<file path="src/rtl/motor_speed_ctrl.sv">
// Motor speed-level controller: switch synchronisers, start/stop sequencer, PWM and 7-segment display.
// Optional soft start/stop ramp enabled by defining SOFT_START_EN.
module motor_speed_ctrl #(
    parameter int unsigned PWM_STEP    = 10,
    parameter int unsigned START_LEVEL = 5,
    parameter int unsigned RAMP_CYCLES = 50000
) (
    input  logic       clk,
    input  logic       rst,
    input  logic       swt_start_stop,
    input  logic       swt_increase,
    input  logic       swt_decrease,
    output logic       motor_pwm,
    output logic       motor_running,
    output logic [3:0] level,
    output logic [6:0] display
);

    localparam int unsigned PERIOD    = 10 * PWM_STEP;
    localparam int unsigned CW        = (PERIOD > 1) ? $clog2(PERIOD) : 1;
    localparam logic [3:0]  LVL_START = 4'(START_LEVEL);
    localparam logic [3:0]  LVL_MAX   = 4'd9;

    localparam logic [1:0] ST_STANDBY  = 2'd0;
    localparam logic [1:0] ST_RUN      = 2'd2;
`ifdef SOFT_START_EN
    localparam logic [1:0] ST_STARTING = 2'd1;
    localparam logic [1:0] ST_STOPPING = 2'd3;
    localparam int unsigned RW = (RAMP_CYCLES > 1) ? $clog2(RAMP_CYCLES) : 1;
`endif

    if (START_LEVEL < 1 || START_LEVEL > 9) begin : g_bad_start_level
        $error("START_LEVEL must be in 1..9");
    end
    if (PWM_STEP < 1 || RAMP_CYCLES < 1) begin : g_bad_step
        $error("PWM_STEP and RAMP_CYCLES must be at least 1");
    end

    logic [2:0] sync1, sync2;
    logic       inc_prev, dec_prev;
    logic       run_req, inc_evt, dec_evt;
    logic [1:0] state, state_next;
    logic [3:0] level_next;
    logic [CW-1:0] pwm_cnt;
    logic [CW-1:0] duty_thr;
    logic [3:0]    duty_q;
    logic          pwm_wrap;
`ifdef SOFT_START_EN
    logic [RW-1:0] ramp_cnt, ramp_cnt_next;
    logic          ramp_tick;
    assign ramp_tick = (ramp_cnt == RW'(RAMP_CYCLES - 1));
`endif

    // Bit order {start_stop, increase, decrease}; events are rising edges of the synchronised value
    assign run_req = sync2[2];
    assign inc_evt = sync2[1] & ~inc_prev;
    assign dec_evt = sync2[0] & ~dec_prev;

    always_comb begin
        state_next = state;
        level_next = level;
`ifdef SOFT_START_EN
        ramp_cnt_next = ramp_cnt + RW'(1);
`endif
        case (state)
            ST_STANDBY: begin
                level_next = 4'd0;
                if (run_req) begin
`ifdef SOFT_START_EN
                    state_next = ST_STARTING;
`else
                    state_next = ST_RUN;
                    level_next = LVL_START;
`endif
                end
            end
            ST_RUN: begin
                if (!run_req) begin
`ifdef SOFT_START_EN
                    state_next = ST_STOPPING;
`else
                    state_next = ST_STANDBY;
                    level_next = 4'd0;
`endif
                end else if (inc_evt && !dec_evt) begin
                    if (level < LVL_MAX) level_next = level + 4'd1;
                end else if (dec_evt && !inc_evt) begin
                    if (level != 4'd0) level_next = level - 4'd1;
                end
            end
`ifdef SOFT_START_EN
            ST_STARTING: begin
                if (!run_req) begin
                    state_next = ST_STOPPING;
                end else if (level >= LVL_START) begin
                    state_next = ST_RUN;
                end else if (ramp_tick) begin
                    level_next = level + 4'd1;
                    if (level + 4'd1 == LVL_START) state_next = ST_RUN;
                end
            end
            ST_STOPPING: begin
                if (run_req) begin
                    state_next = ST_STARTING;
                end else if (level == 4'd0) begin
                    state_next = ST_STANDBY;
                end else if (ramp_tick) begin
                    level_next = level - 4'd1;
                    if (level == 4'd1) state_next = ST_STANDBY;
                end
            end
`endif
            default: begin
                state_next = ST_STANDBY;
                level_next = 4'd0;
            end
        endcase
`ifdef SOFT_START_EN
        if (ramp_tick || state_next != state) ramp_cnt_next = '0;
`endif
    end

    always_ff @(posedge clk or posedge rst) begin
        if (rst) begin
            sync1         <= '0;
            sync2         <= '0;
            inc_prev      <= 1'b0;
            dec_prev      <= 1'b0;
            state         <= ST_STANDBY;
            level         <= 4'd0;
            motor_running <= 1'b0;
`ifdef SOFT_START_EN
            ramp_cnt      <= '0;
`endif
        end else begin
            sync1         <= {swt_start_stop, swt_increase, swt_decrease};
            sync2         <= sync1;
            inc_prev      <= sync2[1];
            dec_prev      <= sync2[0];
            state         <= state_next;
            level         <= level_next;
            motor_running <= (state_next != ST_STANDBY);
`ifdef SOFT_START_EN
            ramp_cnt      <= ramp_cnt_next;
`endif
        end
    end

    // Duty is only reloaded at the period wrap so a period is never cut short or stretched
    assign pwm_wrap = (pwm_cnt == CW'(PERIOD - 1));
    assign duty_thr = CW'(duty_q * PWM_STEP);

    always_ff @(posedge clk or posedge rst) begin
        if (rst) begin
            pwm_cnt   <= '0;
            duty_q    <= 4'd0;
            motor_pwm <= 1'b0;
        end else begin
            motor_pwm <= (pwm_cnt < duty_thr);
            if (pwm_wrap) begin
                pwm_cnt <= '0;
                duty_q  <= level;
            end else begin
                pwm_cnt <= pwm_cnt + CW'(1);
            end
        end
    end

    // Active-low segments, bit order gfedcba
    always_comb begin
        case (level)
            4'd0:    display = 7'b1000000;
            4'd1:    display = 7'b1111001;
            4'd2:    display = 7'b0100100;
            4'd3:    display = 7'b0110000;
            4'd4:    display = 7'b0011001;
            4'd5:    display = 7'b0010010;
            4'd6:    display = 7'b0000010;
            4'd7:    display = 7'b1111000;
            4'd8:    display = 7'b0000000;
            4'd9:    display = 7'b0010000;
            default: display = 7'b0111111;
        endcase
    end

endmodule

</file>
<file path="config.mk">
export PLATFORM = ihp-sg13g2
export DESIGN_NAME = motor_speed_ctrl
export DESIGN_NICKNAME = d
export VERILOG_FILES = /design/src/rtl/motor_speed_ctrl.sv
export SDC_FILE = /design/constraint.sdc
export NUM_CORES = 1
export LEC_CHECK = 0
export BUFFER_PORTS_ARGS = -buffer_cell sg13g2_buf_2
export CORE_MARGIN = 20
export CORE_UTILIZATION = 55
export DETAILED_ROUTE_END_ITERATION = 6
export PLACE_DENSITY = 0.88
export SYNTH_ARGS = -nofsm -noshare
export SYNTH_HDL_FRONTEND = slang
export SYNTH_SLANG_ARGS = --single-unit
export TNS_END_PERCENT = 100
</file>
<file path="constraint.sdc">
create_clock -name clk -period 2.08 [get_ports clk]
set_clock_uncertainty 0.05 [all_clocks]
set_input_delay 0.416 -clock clk [delete_from_list [all_inputs] [get_ports clk]]
set_output_delay 0.416 -clock clk [all_outputs]
set_load 0.005 [all_outputs]
</file>
<file path="ihp-sg13g2_excerpts/config.mk">
# Excerpt of ihp-sg13g2/config.mk
# A value set with ?= is a default, which the design's own settings replace.
export DONT_USE_CELLS += \
sg13g2_lgcp_1 \
sg13g2_sighold \
sg13g2_slgcp_1 \
sg13g2_dfrbp_2
export MIN_ROUTING_LAYER    ?= Metal2
export MAX_ROUTING_LAYER    ?= Metal5
</file>
<file path="ihp-sg13g2_excerpts/tech.lef">
# Excerpt of ihp-sg13g2/lef/sg13g2_tech.lef
LAYER Metal1
  TYPE ROUTING ;
  DIRECTION HORIZONTAL ;
  PITCH 0.42 ;
  WIDTH 0.16 ;
END Metal1
LAYER Metal2
  TYPE ROUTING ;
  DIRECTION VERTICAL ;
  PITCH 0.48 ;
  WIDTH 0.20 ;
END Metal2
LAYER Metal3
  TYPE ROUTING ;
  DIRECTION HORIZONTAL ;
  PITCH 0.42 ;
  WIDTH 0.20 ;
END Metal3
LAYER Metal4
  TYPE ROUTING ;
  DIRECTION VERTICAL ;
  PITCH 0.48 ;
  WIDTH 0.20 ;
END Metal4
LAYER Metal5
  TYPE ROUTING ;
  DIRECTION HORIZONTAL ;
  PITCH 0.42 ;
  WIDTH 0.20 ;
END Metal5
# Excerpt of ihp-sg13g2/lef/sg13g2_stdcell.lef
SITE CoreSite
  CLASS CORE ;
  SIZE 0.48 BY 3.78 ;
END CoreSite
</file>
<file path="ihp-sg13g2_excerpts/setRC.tcl">
# Excerpt of ihp-sg13g2/setRC.tcl
# Resistance in kohm and capacitance in pF, per um of wire. Final timing uses extracted values instead.
set_layer_rc -layer Metal2 -resistance 2.53519E-03 -capacitance 1.69121E-04
set_layer_rc -layer Metal3 -resistance 1.54329E-03 -capacitance 1.82832E-04
set_layer_rc -layer Metal4 -resistance 6.31424E-04 -capacitance 1.66454E-04
set_layer_rc -layer Metal5 -resistance 6.84051E-04 -capacitance 8.57431E-05
set_wire_rc -signal -resistance 2.07259E-03 -capacitance 1.73072E-04
set_wire_rc -clock -resistance 2.48603E-03 -capacitance 1.44812E-04
</file>
<file path="ihp-sg13g2_excerpts/cells.lib">
/* An excerpt, not the whole library; the values are those that the flow read. It holds, for a
   selection of cell families, the type with the most total area after synthesis of the first run.
   Some cells of the worst setup path after synthesis of the first run are included. Some of that
   path's arcs have their delay table, in full. The other tables are samples, cut to their first
   index points. Other cells, attributes and tables are omitted. */
/* ihp-sg13g2/lib/sg13g2_stdcell_typ_1p20V_25C.lib */
library (sg13g2_stdcell_typ_1p20V_25C) {
  delay_model : table_lookup;
  capacitive_load_unit (1,pf);
  leakage_power_unit : "1pW";
  time_unit : "1ns";
  voltage_unit : "1V";
  nom_temperature : 25;
  nom_voltage : 1.2;
  operating_conditions (sg13g2_stdcell_typ_1p20V_25C) {
    process : 1;
    temperature : 25;
    voltage : 1.2;
  }
  lu_table_template (TIMING_DELAY_7x7ds1) {
    variable_1 : input_net_transition;
    variable_2 : total_output_net_capacitance;
  }
  power_lut_template (passive_POWER_7x1ds1) {
    variable_1 : input_transition_time;
  }
  cell (sg13g2_a21oi_1) {
    area : 9.072;
    cell_leakage_power : 114.477;
    pin (Y) {
      direction : "output";
      function : "!((A1*A2)+B1)";
    }
    pin (A1) {
      direction : "input";
      capacitance : 0.00301392;
    }
    pin (A2) {
      direction : "input";
      capacitance : 0.00304949;
    }
    pin (B1) {
      direction : "input";
      capacitance : 0.00287829;
    }
  }
  cell (sg13g2_buf_1) {
    area : 7.2576;
    pin (X) {
      direction : "output";
      function : "A";
      timing () {
        related_pin : "A";
        timing_sense : positive_unate;
        timing_type : combinational;
        cell_fall (TIMING_DELAY_7x7ds1) {
          index_1 ("0.0186, 0.0966, 0.174, 0.3294, 0.6408, 1.263, 2.5074");
          index_2 ("0.001, 0.0234, 0.039, 0.0648, 0.108, 0.18, 0.3");
          values ( \
            "0.0526983, 0.107891, 0.142774, 0.200168, 0.296146, 0.455843, 0.722237", \
            "0.0854813, 0.142136, 0.177085, 0.234525, 0.330515, 0.491617, 0.756459", \
            "0.105421, 0.163464, 0.198522, 0.256115, 0.352066, 0.511884, 0.778005", \
            "0.132725, 0.194589, 0.229552, 0.287209, 0.383192, 0.54323, 0.809102", \
            "0.16867, 0.237272, 0.27227, 0.32979, 0.425438, 0.585066, 0.851331", \
            "0.212305, 0.292907, 0.329177, 0.387075, 0.482603, 0.641712, 0.908017", \
            "0.262584, 0.362418, 0.402889, 0.463657, 0.559591, 0.719389, 0.985341" \
          );
        }
      }
    }
    pin (A) {
      direction : "input";
      capacitance : 0.00226339;
    }
  }
  cell (sg13g2_dfrbpq_1) {
    area : 48.9888;
    cell_leakage_power : 510.516;
    pin (Q) {
      direction : "output";
      function : "IQ";
      timing () {
        related_pin : "CLK";
        timing_sense : non_unate;
        timing_type : rising_edge;
        cell_fall (TIMING_DELAY_7x7ds1) {
          index_1 ("0.0186, 0.0966, 0.174, 0.3294, 0.6408, 1.263, 2.5074");
          index_2 ("0.001, 0.0234, 0.039, 0.0648, 0.108, 0.18, 0.3");
          values ( \
            "0.154285, 0.209118, 0.243731, 0.300859, 0.396453, 0.555453, 0.820278", \
            "0.191894, 0.246853, 0.281603, 0.338701, 0.434144, 0.593605, 0.857955", \
            "0.217177, 0.272107, 0.306819, 0.363899, 0.459339, 0.618299, 0.883161", \
            "0.253708, 0.308658, 0.343414, 0.400468, 0.495945, 0.654813, 0.919667", \
            "0.304544, 0.359502, 0.394272, 0.451322, 0.546755, 0.705678, 0.97054", \
            "0.373717, 0.428682, 0.463415, 0.520528, 0.615938, 0.774976, 1.03977", \
            "0.460282, 0.51517, 0.549932, 0.607023, 0.702482, 0.861511, 1.12629" \
          );
        }
      }
    }
    pin (CLK) {
      direction : "input";
      capacitance : 0.00276968;
      internal_power () {
        rise_power (passive_POWER_7x1ds1) {
          index_1 ("0.0186, 0.0966");
          values ( \
            "0.0110468, 0.0106605" \
          );
        }
      }
    }
    pin (D) {
      direction : "input";
      capacitance : 0.00141962;
    }
    pin (RESET_B) {
      direction : "input";
      capacitance : 0.00508666;
    }
    ff (IQ,IQN) {
      clear : "RESET_B'";
      clocked_on : "CLK";
      next_state : "D";
    }
  }
  cell (sg13g2_nand3_1) {
    area : 9.072;
    pin (Y) {
      direction : "output";
      function : "!(A*B*C)";
      timing () {
        related_pin : "C";
        timing_sense : negative_unate;
        timing_type : combinational;
        cell_fall (TIMING_DELAY_7x7ds1) {
          index_1 ("0.0186, 0.0966, 0.174, 0.3294, 0.6408, 1.263, 2.5074");
          index_2 ("0.001, 0.0234, 0.039, 0.0648, 0.108, 0.18, 0.3");
          values ( \
            "0.0571511, 0.192513, 0.285443, 0.439264, 0.696317, 1.12471, 1.839", \
            "0.0828929, 0.223763, 0.317191, 0.471129, 0.728545, 1.15743, 1.87152", \
            "0.099889, 0.250183, 0.344842, 0.499122, 0.756678, 1.18554, 1.8998", \
            "0.123249, 0.295429, 0.395541, 0.55316, 0.811579, 1.24064, 1.95658", \
            "0.153729, 0.37037, 0.482429, 0.65214, 0.919915, 1.35218, 2.06685", \
            "0.191117, 0.4857, 0.621321, 0.817591, 1.11162, 1.56554, 2.29138", \
            "0.248953, 0.650458, 0.832689, 1.07665, 1.42319, 1.93123, 2.70611" \
          );
        }
      }
    }
    pin (A) {
      direction : "input";
      capacitance : 0.00287977;
    }
    pin (B) {
      direction : "input";
      capacitance : 0.00300949;
    }
    pin (C) {
      direction : "input";
      capacitance : 0.00297917;
    }
  }
  cell (sg13g2_nor2_1) {
    area : 7.2576;
    cell_leakage_power : 82.9235;
    pin (Y) {
      direction : "output";
      function : "!(A+B)";
    }
    pin (A) {
      direction : "input";
      capacitance : 0.00304068;
    }
    pin (B) {
      direction : "input";
      capacitance : 0.00291906;
    }
  }
  cell (sg13g2_o21ai_1) {
    area : 9.072;
    cell_leakage_power : 126.64;
    pin (Y) {
      direction : "output";
      function : "!((A1+A2)*B1)";
    }
    pin (A1) {
      direction : "input";
      capacitance : 0.00337155;
    }
    pin (A2) {
      direction : "input";
      capacitance : 0.0033406;
    }
    pin (B1) {
      direction : "input";
      capacitance : 0.00320963;
    }
  }
  cell (sg13g2_xnor2_1) {
    area : 14.5152;
    cell_leakage_power : 194.767;
    pin (Y) {
      direction : "output";
      function : "!(A^B)";
    }
    pin (A) {
      direction : "input";
      capacitance : 0.00562179;
    }
    pin (B) {
      direction : "input";
      capacitance : 0.00508831;
    }
  }
}
</file>
After elaboration in Yosys (flattened, before gate mapping)
Memory sizes are Yosys's and may differ from the RTL's. Index checks and enable logic that the tools add are counted.

Memories: 1. Memory bits (read-only): 112. Flip-flop bits (word level): 27.

Bitwise gates (word level): 4. $lt $le $gt $ge: 2. $mul: 1. Add/subtract/negate cells: 3. Reductions and logical operators: 8. Equality and inequality tests: 5. Muxes and demuxes: 11.

Memory list: (no name shown) (words 16, bits a word 7, read ports 1, clocked after Yosys merged registers in 0, write ports 0, RTL line 171) `case (level)`.

Operators by type and width (count): 4-bit two-way mux (5); 4-bit inequality test, second input constant (3); 4-bit case mux with 2 select lines (1); 7-bit by 1-bit adder with 7-bit output, second input constant (1); 7-bit equality test, second input constant (1); 7-bit < comparator (1); 7-bit two-way mux (1); 4-bit by 3-bit multiplier with 6-bit output, second input constant (1); 4-bit by 1-bit adder with 4-bit output, second input constant (1); 4-bit < comparator, second input constant (1); 2-bit two-way mux (2); 2-bit case mux with 2 select lines (1); 4-bit nonzero test (1); 4-bit by 1-bit subtractor with 4-bit output, second input constant (1); 3-bit two-way mux (1); 3-bit AND reduction (1); 1-bit AND (2); 2-bit equality test, second input constant (1); 1-bit logical AND (2); 1-bit logical NOT (2); 2-bit logical NOT (1); 1-bit NOT (2); 2-bit nonzero test (1).

Logic depth before layout (Yosys ltp)
Gate-level depths: netlist of the first run.

Word-level depth: 8. Mapped depth: 6.

Least setup slack after synthesis of the first run
OpenSTA, ideal clock, no wires.

Path type: register to output. Start point: register level[3]. End point: output display[3]. Path slack: 0.970 ns. Stages on the path, launching flop included: 5. Arrival: 0.644 ns. Data required time: 1.614 ns. Cell sequence: dfrbpq_1 > buf_1 > buf_1 > o21ai_1 > nand3_1.

Cells in the longest elaborated chain, start to end: 1.

RTL lines: start, declared (RTL line 15) `output logic [3:0] level,`; start signal, assigned (RTL line 141) `level <= level_next;`; memory read 16 x 7 bit; end, declared (RTL line 16) `output logic [6:0] display`.

Every way passes these cells.

Worst setup path in the final report of the first run
Start point: register level[2]. End point: output display[0].

The elaborated chain is that of the path after synthesis.

The excerpt's cells in the synthesized netlist of the first run
Instances and area: dfrbpq_1 (count 25, total area 1224.7 µm²); o21ai_1 (count 19, total area 172.4 µm²); a21oi_1 (count 14, total area 127.0 µm²); xnor2_1 (count 7, total area 101.6 µm²); nor2_1 (count 13, total area 94.3 µm²); nand3_1 (count 9, total area 81.6 µm²); buf_1 (count 5, total area 36.3 µm²); types not in the excerpt (21) (count 71, total area 747.5 µm²); all cells (count 163, total area 2585.4 µm²).

Worst setup path after synthesis of the first run, arc by arc
OpenSTA, ideal clock, no wires.

Path type: register to output. Launch clock arrival: 0.0000 ns.

Arcs: dfrbpq_1 (timing arc CLK->Q, transitions rise->fall, input transition 0.0000 ns, output load 0.0072 pF, arc delay 0.1606 ns); buf_1 (timing arc A->X, transitions fall->fall, input transition 0.0324 ns, output load 0.0260 pF, arc delay 0.1199 ns); buf_1 (timing arc A->X, transitions fall->fall, input transition 0.0878 ns, output load 0.0297 pF, arc delay 0.1524 ns); o21ai_1 (timing arc A1->Y, transitions fall->rise, input transition 0.0991 ns, output load 0.0031 pF, arc delay 0.1110 ns); nand3_1 (timing arc C->Y, transitions rise->fall, input transition 0.0735 ns, output load 0.0050 pF, arc delay 0.1002 ns).

Arrival: 0.6441 ns. Data required time: 1.6140 ns. Path slack: 0.9699 ns.

==> reports/results.md, run 1 <==
- **maximum net fanout on the critical path** 8
- **number of global-route vias before repair** 1160
- **detailed-route via count** 1217
- **sink of the worst hold path** sync2[1]$_DFF_PP0_
- **average routed wire per standard cell** 22.07 microns
- **Metal3 wire length** 1689 microns
- **Routed Antenna Nets** 0
- **first drt pass iteration count** 4
- **register-to-register setup slack** 0.80 ns
- **Metal4 layer wire length in the routed design** 168 microns
- **number of cells produced by synthesis** 163
- **Chip Width** 108.6 microns
- **slowest cell on the critical path** dfrbpq_1
- **largest net degree at the start of global routing** 9
- **area enclosed by the die boundary** 11790 sq um
- **count of standard-cell rows** 17
- **count of H-tree levels built during CTS** 2
- **leading cell types in the layout, fill and taps excluded** dfrbpq_1, buf_2, o21ai_1
- **run status** finished, final reports clean
- **post-synth top area share** 0.4737
- **maximum buffer depth of the clock tree** 2
- **post-detail-place hpwl** 3259 microns
- **slew at the pin closest to its max-slew limit** 0.2360 ns
- **area added between synthesis and finish** 6.877%
- **reg2reg path depth** 7
- **Root Buffer Master** buf_2
- **peak per-stage delay on the critical path** 0.25 ns
- **CTS clock-pin slew for the worst setup and hold paths** 0.07 ns
- **most area-consuming cells after synthesis** dfrbpq_1, o21ai_1, a21oi_1, xnor2_1, nor2_1
- **number of max-slew violations in the final report** 0
- **minimum clock period** 1.658 ns
- **wire length of the first global-routing pass** 6998 microns
- **post-synthesis cell type with the largest combined area** dfrbpq_1
- **gpl congestion** 0.4895
- **post-CTS resize count** 0
- **Slew Limit Headroom** 0.9059
- **nets@finish** 195
- **power density over the cells** 314.1 nW/um^2
- **YS warnings** 1
- **Total GRT Usage** 0.05171
- **cell area after technology mapping** 2586 sq um
- **Setup CP Type** reg -> out
- **sinks on the clock net** 25
- **placeable core region** 4380 sq um
- **dominant register cell in the synthesized netlist** dfrbpq_1
- **Leakage** 115.6 nW
- **capture point of the worst reg-to-reg path** level[0]$_DFFE_PP0P_
- **ports placed on the boundary** 18
- **die span in y** 108.6 microns
- **per-cell via count in the routed design** 6.372
- **proportion of synthesized chip area in sequential cells** 0.4737
- **Fin Setup TNS** 0 ns
- **Reg-to-Reg Start** level[1]$_DFFE_PP0P_
- **Metal2 WL** 2357 microns
- **Avg Cell Area, Syn** 15.86 sq um
- **Post-Syn Nets** 168
- **number of instances on the worst hold path** 0
- **Max Fclk** 0.6033 GHz
- **Iteration-0 DRC Markers** 67
- **initial cell density of the core** 0.5903
- **most common cell after layout, fill and taps aside** dfrbpq_1
- **number of I/O port buffers** 17
- **max cap viols** 0
- **Cell variety after synth** 28
- **class of the tightest hold or removal check** reg -> reg
- **hold violation total from the final report** 0
- **remaining routing DRC violations** 0
- **total gr overflow** 0
- **CTS tree** done
- **number of well taps** 0
- **CP Cell Sequence** buf_1 -> inv_1 -> nor2_1 -> a21oi_1 -> o21ai_1 -> buf_2
- **critical path capture point type** output port
- **arrival time of data at the critical path endpoint** 1.19 ns
- **critical path startpoint category** register
- **final setup violation count** 0
- **Worst EP required** 1.61 ns
- **number of buffers added by the clock tree synthesis step** 5
- **number of antenna cells inserted** 0
- **fraction of final layout cells with drive strength greater than 1** 0.1309
- **Hold Crit Start** sync1[1]$_DFF_PP0_
- **post-CTS repair timing setup buffer count** 0
- **Final Cycle Share** 0.7970
- **initial antenna violation count** 0
- **RSZ-0062 raised after global routing** false
- **Seq cells post-synth** 25
- **insertion delay to the later sink of the worst-skew pair** 0.20 ns
- **Detailed Route WL** 4215 microns
- **worst-case vdd ir drop** 4.134 mV
- **count of hold-fix buffers inserted at cts** 0
- **max-fanout violation count** 0
- **post-route total power** 0.8679 mW
## where the power goes
| group | switching, mW | internal (mW) |
|---|---|---|
| clock | 0.0974 | 0.0526 |
| sequential | 0.00486 | 0.643 |
| combinational | 0.0423 | 0.0274 |
| total | 0.145 | 0.723 |
## worst max-delay path, delay by kind of cell, from the launching register on
kind,cells,cell delay [ns]
AND/OR/NAND/NOR,1,0.15
AO/OA/AOI/OAI,2,0.18
buffers and inverters,3,0.41
flip-flops,1,0.25
## stage by stage
step | hold slack (ns) | instance area (sq um) | worst slack [ns] | instances | utilization
6_report | 0.1557 | 2763 | 0.4223 | 191 | 0.6309
2_1_floorplan | 0.1336 | 2586 | 0.9699 | 163 | -
5_1_grt | 0.1617 | 2763 | 0.3164 | 191 | 0.6309
4_1_cts | 0.1586 | 2763 | 0.4495 | 191 | 0.6309
3_3_place_gp | 0.1351 | 2702 | 0.7705 | 183 | 0.6168
3_5_place_dp | 0.1354 | 2702 | 0.6988 | 183 | 0.6168
## worst max path at each step
stage	cells past startpoint	slack, ns	endpoint	start
floorplan	4	0.97	display[3]	level[3]$_DFFE_PP0P_
global placement	6	0.77	display[6]	level[2]$_DFFE_PP0P_
detailed placement	6	0.70	display[0]	level[2]$_DFFE_PP0P_
CTS	6	0.45	display[0]	level[2]$_DFFE_PP0P_
global route	6	0.32	display[0]	level[2]$_DFFE_PP0P_
finish	6	0.42	display[0]	level[2]$_DFFE_PP0P_
## layer usage
layer   up-vias  global-route usage  share of wire
Metal1      630                   -              -
Metal2      542              0.1424           0.56
Metal3       45             0.07378           0.40
Metal4        0                   0          0.040
Metal5        -                   0              0
## kinds of logic (layout without fill, tap and decap cells)
family                 count (synthesis)  count (layout)  share of synthesized area
AO/OA/AOI/OAI                         42              42                     0.1621
XOR/XNOR                               8               8                    0.04491
buffers and inverters                 22              50                    0.07720
flip-flops                            25              25                     0.4737
multiplexers                           5               5                    0.03509
AND/OR/NAND/NOR                       61              61                     0.2070
## registers in the layout (all words and copies together) (netlist names)
| register | count |
|---|---|
| dec_prev | 1 |
| duty_q | 4 |
| inc_prev | 1 |
| level | 4 |
| motor_pwm | 1 |
| motor_running | 1 |
| pwm_cnt | 7 |
| sync1 | 3 |
| sync2 | 3 |
## final cells by class
| class | count | area, sq um |
|---|---|---|
| Clock buffer | 5 | 45.36 |
| Fill cell | 218 | 1617 |
| Timing Repair Buffer | 31 | 255.8 |
| Inverter | 11 | 59.88 |
| Multi-Input combinational cell | 116 | 1161 |
| Clock inverter | 3 | 16.33 |
| Sequential cell | 25 | 1225 |
## cell usage after synthesis, types with 2 or more instances
cell      instances
o21ai_1          19
mux2_1            5
nand4_1           4
a22oi_1           2
nand3_1           9
nor2_1           13
a21o_1            2
nand2b_1          7
nand2_1          10
nor2b_1           7
and2_1            2
inv_1            11
xnor2_1           7
buf_8             3
buf_1             5
a21oi_1          14
nor3_1            3
dfrbpq_1         25
a221oi_1          5
buf_2             2
(Power assumes the default switching activity.)
==> inputs of run 2 (changes only) <==
==> constraint.sdc (replaced) <==
create_clock -name clk -period 1.64 [get_ports clk]
set_clock_uncertainty 0.05 [all_clocks]
set_input_delay 0.328 -clock clk [delete_from_list [all_inputs] [get_ports clk]]
set_output_delay 0.328 -clock clk [all_outputs]
set_load 0.005 [all_outputs]
==> run 2 against run 1 <==
Compared with the run above:
- utilization is the same
- sequential power grew 27%
- final cell count is the same
- total power grew 27%
- hold slack gained 0.0017 ns
- clock power grew 29%
- setup slack lost 0.18 ns
- sequential share of layout area is the same
- non-clock buffer count is the same
- die area is the same
- global-route usage shrank 0.11 points
- cell area is the same
==> reports/results.md, run 2 (synthesized netlist as in run 1, its figures left out) <==
- **number of max-slew violations in the final report** 0, unchanged
- **Total GRT Usage** 0.05059, -0.001122
- **flip-flop count of the largest register, all copies and words added** 7, unchanged
- **number of well taps** 0, unchanged
- **Fin Setup TNS** 0 ns, unchanged
- **register ranked first by flip-flop count** pwm_cnt
- **placeable core region** 4380 sq um, unchanged
- **wire length of the first global-routing pass** 6962 microns, -0.51%
- **area added between synthesis and finish** 6.877%, unchanged
- **number of global-route vias before repair** 1196, +3.1%
- **detailed-route via count** 1215, -0.16%
- **switching portion of total power** 0.1686, +0.002059
- **Clock Power Share** 0.176, +0.003
- **count of H-tree levels built during CTS** 2, unchanged
- **largest net degree at the start of global routing** 9, unchanged
- **CTS tree** done
- **Max Fclk** 0.7160 GHz
- **minimum clock period** 1.397 ns
- **peak per-stage delay on the critical path** 0.27 ns, +0.02 ns
- **number of I/O port buffers** 17, unchanged
- **Crit. path cell count** 5, -1
- **slew at the pin closest to its max-slew limit** 0.2419 ns, +0.005889 ns
- **slowest cell on the critical path** dfrbpq_1
- **Worst Setup Slack post-DPL** 0.4998 ns, -0.1990 ns
- **per-cell via count in the routed design** 6.361, -0.16%
- **Root Buffer Master** buf_2
- **post-CTS resize count** 0, unchanged
- **WP buf/inv** 3, unchanged
- **gpl congestion** 0.4843, -1.1%
- **insertion delay to the later sink of the worst-skew pair** 0.20 ns, about the same
- **Final Cycle Share** 0.8516
- **sinks on the clock net** 25, unchanged
- **max cap viols** 0, unchanged
- **Detailed Route WL** 4118 microns, -2.3%
- **die span in y** 108.6 microns, unchanged
- **run status** finished, final reports clean
- **first drt pass iteration count** 4, unchanged
- **count of hold-fix buffers inserted at cts** 0, unchanged
- **CP Cell Sequence** buf_1 -> buf_1 -> o21ai_1 -> o21ai_1 -> buf_2
- **post-detail-place hpwl** 3226 microns, -0.99%
- **arrival time of data at the critical path endpoint** 1.02 ns, -0.17 ns
- **maximum buffer depth of the clock tree** 2, unchanged
- **maximum net fanout on the critical path** 7, -1
- **register-to-register setup slack** 0.47 ns, -0.33 ns
- **critical path capture point type** output port
- **count of standard-cell rows** 17, unchanged
- **Worst EP required** 1.26 ns, -0.35 ns
- **combinational cell fraction of total power** 0.078, -0.002
- **Leakage** 116.4 nW, +0.68%
- **Chip Width** 108.6 microns, unchanged
- **slack of the critical path** 0.2433 ns, -0.1790 ns
- **class of the tightest hold or removal check** in -> reg
- **top cell family by delay on the critical path** buffers and inverters
- **power density over the cells** 399.1 nW/um^2, +27%
- **critical path startpoint category** register
- **Critical path destination** display[5]
- **hold violation total from the final report** 0, unchanged
- **number of buffers added by the clock tree synthesis step** 5, unchanged
- **sequential group share of total power** 0.746, about the same
- **post-CTS repair timing setup buffer count** 0, unchanged
- **worst-case vdd ir drop** 3.380 mV, -18%
- **post-route total power** 1.103 mW, +27%
- **critical path launch point** level[1]$_DFFE_PP0P_
- **CTS clock-pin slew for the worst setup and hold paths** 0.08 ns, about the same
- **capture point of the worst reg-to-reg path** motor_pwm$_DFF_PP0_
- **Routed Antenna Nets** 0, unchanged
- **total gr overflow** 0, unchanged
- **filler cell count** 217, -0.46%
- **initial antenna violation count** 0, unchanged
- **ports placed on the boundary** 18, unchanged
- **remaining routing DRC violations** 0, unchanged
- **leading cell types in the layout, fill and taps excluded** dfrbpq_1, buf_2, o21ai_1
- **most common cell after layout, fill and taps aside** dfrbpq_1
- **max-fanout violation count** 0, unchanged
- **area enclosed by the die boundary** 11790 sq um, unchanged
- **Pint** 0.9168 mW, +27%
- **net switching power** 0.1860 mW, +29%
- **RSZ-0062 raised after global routing** false
- **fraction of final layout cells with drive strength greater than 1** 0.1309, unchanged
- **Iteration-0 DRC Markers** 71, +6.0%
- **initial cell density of the core** 0.5903, unchanged
- **Setup CP Type** reg -> out
- **Slew Limit Headroom** 0.9035, -0.002349
- **registers with the highest flip-flop counts** pwm_cnt: 7 flops, duty_q: 4 flops, level: 4 flops
- **Reg-to-Reg Start** duty_q[1]$_DFFE_PP0P_
- **number of antenna cells inserted** 0, unchanged
- **nets@finish** 195, unchanged
- **final setup violation count** 0, unchanged
- **reg2reg path depth** 6, -1
- **average routed wire per standard cell** 21.56 microns, -2.3%
run 2: per-layer routing:
| metal | share of wire | GRT usage | wire length, microns |
|---|---|---|---|
| Metal2 | 0.56 | 0.1359 | 2325 |
| Metal3 | 0.40 | 0.07318 | 1648 |
| Metal4 | 0.035 | 0.002023 | 144 |
| Metal5 | 0 | 0 | 0 |
run 2: stage by stage:
stage	instances	hold WS [ns]	utilization	cell area (sq um)
final	191	0.1574	0.6309	2763
after floorplan	163	0.1336	-	2586
after global routing	191	0.1267	0.6309	2763
after CTS	191	0.1485	0.6309	2763
after detailed placement	183	0.1360	0.6168	2702
after global placement	183	0.1346	0.6168	2702
run 2: final cells by class:
class	instances	area, sq um	share of cell area
multi-input combinational	116	1161	0.4202
timing repair buffer	31	255.8	0.09258
inverter	11	59.88	0.02167
sequential	25	1225	0.4432
clock buffer	5	45.36	0.01641
clock inverter	3	16.33	0.005909
run 2: power by group through the flow:
stage / Sequential (mW) / Clock [mW] / Combinational [mW]
3_3_place_gp: 0.838 / 0 / 0.0831
2_1_floorplan: 0.836 / 0 / 0.0510
4_1_cts: 0.823 / 0.199 / 0.0862
3_5_place_dp: 0.838 / 0 / 0.0861
5_1_grt: 0.822 / 0.223 / 0.0962
6_report: 0.823 / 0.194 / 0.0856
run 2: how the worst min path moves through the flow:
| stage | startpoint | to | slack (ns) | depth (start not counted) |
|---|---|---|---|---|
| global route | swt_increase | sync1[1]$_DFF_PP0_ | 0.13 | 1 |
| global placement | sync1[0]$_DFF_PP0_ | sync2[0]$_DFF_PP0_ | 0.13 | 0 |
| floorplan | sync1[0]$_DFF_PP0_ | sync2[0]$_DFF_PP0_ | 0.13 | 0 |
| CTS | swt_increase | sync1[1]$_DFF_PP0_ | 0.15 | 1 |
| detailed placement | sync1[2]$_DFF_PP0_ | sync2[2]$_DFF_PP0_ | 0.14 | 0 |
| finish | swt_increase | sync1[1]$_DFF_PP0_ | 0.16 | 1 |
